--- src/rtl/mips_exec_unit.sv ---
`default_nettype none
// ============================================================================
// Module  : mips_exec_unit
// Brief   : MIPS execute stage: ALU-control decode, registered 32-bit ALU,
//           PC+4 and branch-target adders.
// Revision: 1.0 - initial release
// ============================================================================
module mips_exec_unit #(
  parameter int WIDTH  = 32,
  parameter int PC_INC = 4
) (
  input  logic             clk,
  input  logic             rst,
  input  logic             en_i,
  input  logic [1:0]       alu_op_i,
  input  logic [5:0]       funct_i,
  input  logic [WIDTH-1:0] a_i,
  input  logic [WIDTH-1:0] b_i,
  input  logic [WIDTH-1:0] pc_i,
  input  logic [WIDTH-1:0] imm_ext_i,
  output logic [3:0]       alu_ctrl_o,
  output logic [WIDTH-1:0] alu_result_o,
  output logic             zero_o,
  output logic [WIDTH-1:0] pc_plus4_o,
  output logic [WIDTH-1:0] branch_target_o
);

  localparam logic [3:0] C_AND = 4'b0000;
  localparam logic [3:0] C_OR  = 4'b0001;
  localparam logic [3:0] C_ADD = 4'b0010;
  localparam logic [3:0] C_SUB = 4'b0110;
  localparam logic [3:0] C_SLT = 4'b0111;
  localparam logic [3:0] C_NOR = 4'b1100;
  localparam logic [3:0] C_INV = 4'b1111;

  logic [3:0]       w_alu_ctrl;
  logic [WIDTH-1:0] w_alu_d;
  logic [WIDTH-1:0] r_alu_result_q;
  logic             r_zero_q;

  always_comb begin
    w_alu_ctrl = C_INV;
    case (alu_op_i)
      2'b00:   w_alu_ctrl = C_ADD;
      2'b01:   w_alu_ctrl = C_SUB;
      2'b11:   w_alu_ctrl = C_ADD;
      default: begin
        case (funct_i)
          6'b100000: w_alu_ctrl = C_ADD;
          6'b100010: w_alu_ctrl = C_SUB;
          6'b100100: w_alu_ctrl = C_AND;
          6'b100101: w_alu_ctrl = C_OR;
          6'b100111: w_alu_ctrl = C_NOR;
          6'b101010: w_alu_ctrl = C_SLT;
          default:   w_alu_ctrl = C_INV;
        endcase
      end
    endcase
  end

  // Unassigned codes (including the invalid marker) produce zero.
  always_comb begin
    w_alu_d = '0;
    case (w_alu_ctrl)
      C_AND:   w_alu_d = a_i & b_i;
      C_OR:    w_alu_d = a_i | b_i;
      C_ADD:   w_alu_d = a_i + b_i;
      C_SUB:   w_alu_d = a_i - b_i;
      C_NOR:   w_alu_d = ~(a_i | b_i);
      C_SLT:   w_alu_d = {{(WIDTH-1){1'b0}}, ($signed(a_i) < $signed(b_i))};
      default: w_alu_d = '0;
    endcase
  end

  always_ff @(posedge clk or posedge rst) begin
    if (rst) begin
      r_alu_result_q <= '0;
      r_zero_q       <= 1'b0;
    end else if (en_i) begin
      r_alu_result_q <= w_alu_d;
      r_zero_q       <= (w_alu_d == '0);
    end
  end

  assign alu_ctrl_o      = w_alu_ctrl;
  assign alu_result_o    = r_alu_result_q;
  assign zero_o          = r_zero_q;
  assign pc_plus4_o      = pc_i + WIDTH'(PC_INC);
  assign branch_target_o = pc_plus4_o + {imm_ext_i[WIDTH-3:0], 2'b00};

endmodule
`default_nettype wire

--- config.mk ---
export PLATFORM = asap7
export DESIGN_NAME = mips_exec_unit
export DESIGN_NICKNAME = d
export VERILOG_FILES = /design/src/rtl/mips_exec_unit.sv
export SDC_FILE = /design/constraint.sdc
export NUM_CORES = 1
export LEC_CHECK = 0
export BUFFER_PORTS_ARGS = -buffer_cell BUFx3_ASAP7_75t_R
export CORE_MARGIN = 0.75
export CORE_UTILIZATION = 63
export CORNER = WC
export DETAILED_ROUTE_END_ITERATION = 8
export HOLD_SLACK_MARGIN = 6.0
export MAX_ROUTING_LAYER = M5
export PLACE_DENSITY = 0.95
export SLEW_MARGIN = 10
export SYNTH_ARGS = -nofsm -noshare
export SYNTH_HDL_FRONTEND = slang
export SYNTH_SLANG_ARGS = --single-unit
--- constraint.sdc ---
# times in ps, capacitances in fF
create_clock -name clk -period 2530 [get_ports clk]
set_clock_uncertainty 20 [all_clocks]
set_input_delay 126.5 -clock clk [delete_from_list [all_inputs] [get_ports clk]]
set_output_delay 126.5 -clock clk [all_outputs]
set_load 1 [all_outputs]
; ---- Word-level counts from Yosys, hierarchy flattened
; Cells that the tools add are included.
[op_classes]
n_addsub = 4
n_lt_le_gt_ge = 1
eq_ne = 13
n_mux = 3
n_bitwise = 3
n_reduce_logical = 4
[ops]
columns = operator, count
row1 = $pmux W32 S6, 1
row2 = $add A32 B32 Y32, 2
row3 = $eq A6 B6 Y1 const B, 6
row4 = $add A32 B3 Y32 const B, 1
row5 = $and A32 B32 Y32, 1
row6 = $logic_not A32 Y1, 1
row7 = $lt A32 B32 Y1, 1
row8 = $not A32 Y32, 1
row9 = $or A32 B32 Y32, 1
row10 = $sub A32 B32 Y32, 1
row11 = $pmux W4 S6, 1
row12 = $eq A4 B3 Y1 const B, 2
row13 = $pmux W4 S2, 1
row14 = $eq A4 B1 Y1 const B, 1
row15 = $eq A4 B2 Y1 const B, 1
row16 = $eq A4 B4 Y1 const B, 1
row17 = $logic_not A4 Y1, 1
row18 = $eq A2 B1 Y1 const B, 1
row19 = $eq A2 B2 Y1 const B, 1
row20 = $logic_not A2 Y1, 1
row21 = $reduce_or A2 Y1, 1
[totals]
register_bits = 33
inputBits = 139
output_inout_bits = 101
wordCells = 30

; ---- Depth between registers and ports, before layout
; Gate-level depths: netlist (run 1).
[depth]
depth_word = 6
mapped_depth = 20
mapped_depth_nobuf = 19

; ---- Least setup slack after synthesis (run 1)
; OpenSTA, ideal clock, no wires.
[synth_path]
path_kind = in2reg
start = input a_i[9]
end = register r_zero_q, in the netlist zero_o
setup_time_ps = 35.6
t_arrival_ps = 897.2
required_ps = 2474.4
slack_ps = 1577.2
path_stages = 19
path_buffers = 1
cell_sequence = BUFx2 -> XNOR2x2 -> AND2x2 -> AND2x2 -> AND3x1 -> AO21x1 -> OA21x2 -> AO21x1 -> MAJx2 -> NAND2x1 -> OA21x2 -> FAx1 -> AO32x1 -> AO21x1 -> AOI211x1 -> AND2x2 -> AND5x1 -> AND5x1 -> AO22x1
[synth_between]
elab_chain_len = 4
word_cells_on_any_way = 8
cone_classes = 2 x add/sub / 1 x order compare / 1 x mux / 3 x bitwise / 1 x reduce/logical
[synth_lines]
columns = item, line
row1 = start: declaration, 17  ; input logic [WIDTH-1:0] a_i,
row2 = branches (longest 2 deep; another with $sub A32 B32 Y32), n/a
row3 = $pmux W32 S6 (*), 64  ; case (w_alu_ctrl)
row4 = $logic_not A32 Y1 (*), 81  ; r_zero_q <= (w_alu_d == '0);
row5 = end signal: assignment, 81
row6 = end: declaration, 39  ; logic r_zero_q;
; Mark *: on every way between the ends.
; A chain may end at the register's enable or synchronous reset.

; ---- Worst setup path in the final report (run 1)
[layout_path]
start = input pc_i[2]
end = output branch_target_o[31]
[layout_between]
elab_chain_len = 2
[layout_lines]
columns = item, line
row1 = start: declaration, 19  ; input logic [WIDTH-1:0] pc_i,
row2 = $add A32 B3 Y32, 88  ; assign pc_plus4_o = pc_i + WIDTH'(PC_INC);
row3 = $add A32 B32 Y32, 89  ; assign branch_target_o = pc_plus4_o + {imm_ext_i[WIDTH-3:0], 2'b00};
row4 = end: declaration, 25  ; output logic [WIDTH-1:0] branch_target_o
; No other way between the ends.

==> results.yml, run 1 <==
critical_path:
  crit_required_ps: 2384
  reg2regPathDepth: 2
  path_common_cell: "AND5x2"
  cp.depth: 13
  cp_max_fo: 17
  cp_data_arrival_time_ps: 813
  crit_slowest_cell: "AND5x2"
  rrSetupSlack_ps: 2322
  crit_path_end_kind: "output pin"
  path_cells: "BUFx3, AND5x2, AND5x2, AND5x2, AND3x2, XOR2x2, NAND2x1, AND4x2, OAI21x1, OA211x2, OA21x2, XNOR2x1, BUFx3"
  crit_buf_inv: 2
  critPathMaxStageDelay_ps: 97
  start_kind: "primary input"
  crit_type: "primary input to output pin"
  cp_top_family: "simple AND/OR/NAND/NOR gates"
worst_hold_path:
  worstHoldPathType: "flop to flop"
  hold_depth: 1
timing:
  rsz0062_at_grt: "false"
  fmax_ghz: 1.04
  max_slew_margin: 0.186
  holdWs_ps: 66.8
  layout_min_cycle_time_ps: 960
  setup_tns_ps: 0
  period_share: 0.379
  slew_viol_final: 0
  hold_viol_final: 0
  worstMarginPinSlew_ps: 261
  finalSetupViolCount: 0
finish:
  most-common-layout-cells: "232 x BUFx3, 138 x AO21x1, 137 x INVx1"
  diodes: 0
  fin_cells: 1688
  final_common_cell: "BUFx3"
  fin_nets: 1716
  drive_above_1_share: 0.497
  syn_to_final_growth_pct: 12.3
detailed_routing:
  initialDrtViolationCount: 378
  via_per_inst: 8.15
  wl_per_cell_um: 2.25
  route.antenna.remaining_nets: 0
  vias: 13800
  wirelength_mm: 3.81
  drc: 0
  first_pass_iters: 4
floorplanning:
  core-area_um2: 246
  dieArea_um2: 298
  die_y_um: 17.3
  io_pins: 240
  start_util: 0.637
  fp.dieW_um: 17.3
  row_count: 58
synth:
  synth_top_area_frac: 0.108
  synth_cells: 1386
  synth_area_leaders: "XNOR2x2 11%, DFFASRHQNx1 8.0%, AO21x1 7.7%"
  yosysTopAreaCell: "XNOR2x2"
  ys_seq_area_frac: 0.0798
  synth.avg_cell_area_um2: 0.113
  yosysWarnings: 1
  synth.distinct_cells: 47
  ys_seq_elements: 33
  synth_area_um2: 157
placement:
  dpl.hpwl_mm: 3.22
  dpl.cell_count: 1681
  gp_congestion: 0.697
  portBuffers: 231
power:
  p_total_mw: 0.100
  peakVddDrop_v: 0.000486
  p_per_area_nw_per_um2: 569
  leakagePower_nw: 1880
clock_tree:
  cts_tree: "done"
  ctsResizeCount: 0
  clk_path_buf_depth: 2
  clk_latency_ps: 76
  cts_hold_buf: 0
  cts_max_level: 2
  numCtsBuffers: 5
  clk_pin_slew_ps: 28
  post-cts-setup-buffers: 0
  root_buffer: "BUFx4"
  clock-sinks: 33
global_route:
  grt_max_degree: 48
  grt_pass1_vias: 12700
  grtUsageTotal: 0.194
  grt_pass1_wl_mm: 6.00
  grt_overflow: 0
outcome:
  status: "finished clean"
flow_run:
  drv_cap: 0
## report_power, final
group          total, mW  switching, mW  leakage (nW)  internal (mW)
clock network    0.00767        0.00354          12.5        0.00412
logic             0.0785         0.0360          1780         0.0406
registers         0.0140       0.000680          82.7         0.0132
## kinds of logic after synthesis
logic type                 share of synthesized area
and+or+nand+nor                                0.276
xor gates and xnor gates                       0.180
buffers and inverters                         0.0821
DFF                                           0.0798
adders and majority gates                     0.0651
AOI/OAI and AO/OA                              0.316
other                                       0.000279
## area by class of cell
cell class	instances	area [um^2]
clock buffer	7	0.758
tie	33	1.44
fill	1196	70.0
multi-input combinational	1125	131
tap	116	3.38
sequential	33	12.5
timing repair buffer	236	20.6
inverter	138	6.05
## sequential cells by signal, indices dropped and copies added (netlist names)
name,count
alu_result_o,32
zero_o,1
## cell usage after synthesis (all sizes together)
cell and count:
AND2 107, AND3 71, AND4 38, AND5 20, AO21 138, AO211 6, AO22 7, AO221 19
AO222 16, AO31 9, AO32 11, AOI21 41, AOI211 8, AOI22 3, AOI221 7, BUF 89
DFFASRHQN 33, FA 5, INV 138, MAJ 70, NAND2 87, NAND3 11, NOR2 42, NOR3 5
OA21 75, OA211 33, OA22 5, OA221 1, OA222 3, OA31 6, OA33 2, OAI21 29
OAI22 1, OR2 25, OR3 31, OR4 14, OR5 3, TIEHI 1, XNOR2 110, XOR2 66
## worst register-to-register path: stages (launching register included)
cell	delay [ps]
DFFASRHQNx1	103
NAND2x1	24
OA21x2	36
## path summary, 6_finish.rpt
path,endpoint,startpoint
max,branch_target_o[31],pc_i[2]
min,alu_result_o[7],alu_result_o[7]
max reg2reg,alu_result_o[0],alu_result_o[0]
min reg2reg,alu_result_o[7],alu_result_o[7]
max in group asynchronous,alu_result_o[23],rst
min in group asynchronous,alu_result_o[4],rst
## per-stage QoR
step,setup slack (ps),instance area [um^2],util
3_5_place_dp,1514,175,0.712
4_1_cts,1574,176,0.715
2_1_floorplan,1577,158,-
6_report,1570,176,0.715
5_1_grt,1553,176,0.715
3_3_place_gp,1521,175,0.712
## metal layers
| layer | wire, um | track usage |
|---|---|---|
| M2 | 1170 | 0.317 |
| M3 | 1970 | 0.328 |
| M4 | 486 | 0.0306 |
| M5 | 179 | 0.0425 |
| M6 | 0 | - |
| M7 | 0 | - |
(Power assumes the default switching activity.)
==> run 2, diff against run 1 <==
--- a/config.mk
+++ b/config.mk
@@ -7,12 +7,12 @@
 export LEC_CHECK = 0
 export BUFFER_PORTS_ARGS = -buffer_cell BUFx3_ASAP7_75t_R
 export CORE_MARGIN = 0.75
-export CORE_UTILIZATION = 63
+export CORE_UTILIZATION = 58
 export CORNER = WC
 export DETAILED_ROUTE_END_ITERATION = 8
 export HOLD_SLACK_MARGIN = 6.0
 export MAX_ROUTING_LAYER = M5
-export PLACE_DENSITY = 0.95
+export PLACE_DENSITY = 0.92
 export SLEW_MARGIN = 10
 export SYNTH_ARGS = -nofsm -noshare
 export SYNTH_HDL_FRONTEND = slang
==> constraint.sdc (replaced) <==
# times in ps, capacitances in fF
create_clock -name clk -period 930 [get_ports clk]
set_clock_uncertainty 20 [all_clocks]
set_input_delay 46.5 -clock clk [delete_from_list [all_inputs] [get_ports clk]]
set_output_delay 46.5 -clock clk [all_outputs]
set_load 1 [all_outputs]
==> run 2 against run 1 <==
Combinational power rose to 2.7 times the previous value. Global-route usage fell by 1.6 points. Cell count rose by 0.89%. Worst setup slack got worse by 1500 ps. Power rose to 2.7 times the previous value. Register-to-register slack got worse by 1600 ps. Count of clock-buffer cells in the layout rose by 1. Design area rose by 0.67%. Core utilization fell by 4.9 points. Sequential power rose to 2.7 times the previous value. Sequential cell count did not move. Critical endpoint is now zero_o.
==> results.yml, run 2 (synthesis results as in run 1) <==
timing:
  hold_viol_final: 0
  finalSetupViolCount: 0
  layout_min_cycle_time_ps: 821
  rsz0062_at_grt: "false"
  setup_tns_ps: 0
  max_slew_margin: 0.232
  worstMarginPinSlew_ps: 246
  fmax_ghz: 1.22
  slew_viol_final: 0
  period_share: 0.883
critical_path:
  cp_data_arrival_time_ps: 852
  path_cells: "BUFx3, XNOR2x2, AND2x2, AND2x2, AND3x1, AO21x1, OA21x2, AO21x1, MAJx2, NAND2x1, OA21x2, FAx1, AO32x1, AO21x1, AOI211x1, AND2x2, AND5x1, AND5x1, AO22x1"
  crit_buf_inv: 1
  crit_required_ps: 961
  crit_slowest_cell: "XNOR2x2"
  crit_type: "primary input to flop"
  crit_path_end_kind: "flop"
  critPathMaxStageDelay_ps: 74
  cp_max_fo: 11
  cp_top_family: "compound AO/OA/AOI/OAI gates"
  start_kind: "primary input"
finish:
  fin_nets: 1726
  diodes: 0
  postLayoutCellArea_um2: 177
  utilization: 0.666
  final_common_cell: "BUFx3"
  most-common-layout-cells: "231 x BUFx3, 138 x AO21x1, 137 x INVx1"
  fillCellCount: 1329
  drive_above_1_share: 0.500
  syn_to_final_growth_pct: 13.1
  largest_register_ff_count: 32
outcome:
  status: "finished clean"
floorplanning:
  dieArea_um2: 322
  start_util: 0.589
  core-area_um2: 266
  die_y_um: 17.9
  fp.dieW_um: 17.9
  io_pins: 240
  row_count: 60
detailed_routing:
  wl_per_cell_um: 2.23
  wirelength_mm: 3.79
  first_pass_iters: 6
  route.antenna.remaining_nets: 0
  wl_m3_mm: 1.88
  dr_wl_m4_um: 497
  via_per_inst: 8.07
  vias: 13700
  initialDrtViolationCount: 405
  drt-m2-wl_mm: 1.21
  drc: 0
power:
  seqPwrFrac: 0.138
  leakagePower_nw: 1900
  netSwitchingFraction: 0.401
  p_comb_frac: 0.768
  peakVddDrop_v: 0.00143
  p_per_area_nw_per_um2: 1550
  p_total_mw: 0.275
  power_switching_mw: 0.110
  clkPwrFrac: 0.095
  intPower_mw: 0.163
global_route:
  grt_max_degree: 48
  grt_overflow: 0
  grt_pass1_wl_mm: 5.85
  grtUsageTotal: 0.178
  grt_pass1_vias: 12400
placement:
  portBuffers: 231
  dpl.hpwl_mm: 3.20
  gp_congestion: 0.695
  post_dp_cell_area_um2: 176
flow_run:
  drv_cap: 0
clock_tree:
  root_buffer: "BUFx4"
  clk_pin_slew_ps: 31
  clk_latency_ps: 79
  numCtsBuffers: 5
  clock-sinks: 33
  cts_max_level: 2
  clk_path_buf_depth: 2
  post-cts-setup-buffers: 0
  cts_hold_buf: 1
  ctsResizeCount: 0
  cts_tree: "done"
worst_hold_path:
  worstHoldPathType: "primary input to flop"
## run 2: changes by cell type in the layout (fill, tap and decap cells not counted)
cell    delta
BUFx2      +9
BUFx10     +2
BUFx3      -1
BUFx5      +1
BUFx6f     +1
BUFx8      -1
## run 2: stage by stage
| stage | hold WS [ps] | instances | setup WS, ps |
|---|---|---|---|
| 2_1_floorplan | 59.4 | 1418 | 57.2 |
| 3_3_place_gp | 63.5 | 1694 | 40.1 |
| 3_5_place_dp | 64.2 | 1694 | 31.8 |
| 4_1_cts | 15.9 | 1703 | 119 |
| 5_1_grt | 15.5 | 1703 | 100 |
| 6_report | 15.7 | 1703 | 109 |
## run 2: power groups by stage
stage | sequential (mW) | clock (mW) | combinational, mW
global route | 0.0382 | 0.0271 | 0.219
detailed placement | 0.0386 | 0 | 0.209
floorplan | 0.0384 | 0 | 0.159
CTS | 0.0379 | 0.0261 | 0.210
finish | 0.0378 | 0.0260 | 0.211
global placement | 0.0384 | 0 | 0.206
## run 2: worst register-to-register path: cells and delay by family, from the launching register on
kind / cells / stage delay (ps)
flops: 1 / 103
simple gates: 1 / 24
compound gates: 1 / 37
## run 2: routing by layer
layer  up-vias  track usage  share of wire
M7           -            -              0
M6           0            -              0
M5           0       0.0430          0.053
M4         214       0.0288           0.13
M3        1062        0.290           0.50
M2        7197        0.299           0.32
M1        5269            -              -
## run 2: path summary, 6_finish.rpt
check	from	endpoint	slack, ps	cells after the start
worst max-delay path	a_i[11]	zero_o	109	19
max in group asynchronous	rst	alu_result_o[25]	819	3
min in group asynchronous	rst	alu_result_o[3]	21	3
worst max register to register	alu_result_o[0]	alu_result_o[0]	722	2
worst min-delay path	en_i	alu_result_o[13]	16	2
worst min register to register	alu_result_o[7]	alu_result_o[7]	63	1
## run 2: area by class of cell
cell class	count	area, um^2	area share
clock buffer	8	0.991	0.00559
inverter	138	6.05	0.0341
sequential	33	12.5	0.0706
tap	120	3.50	0.0197
tie	33	1.44	0.00814
timing repair buffer	246	21.4	0.121
multi-input combinational	1125	131	0.741
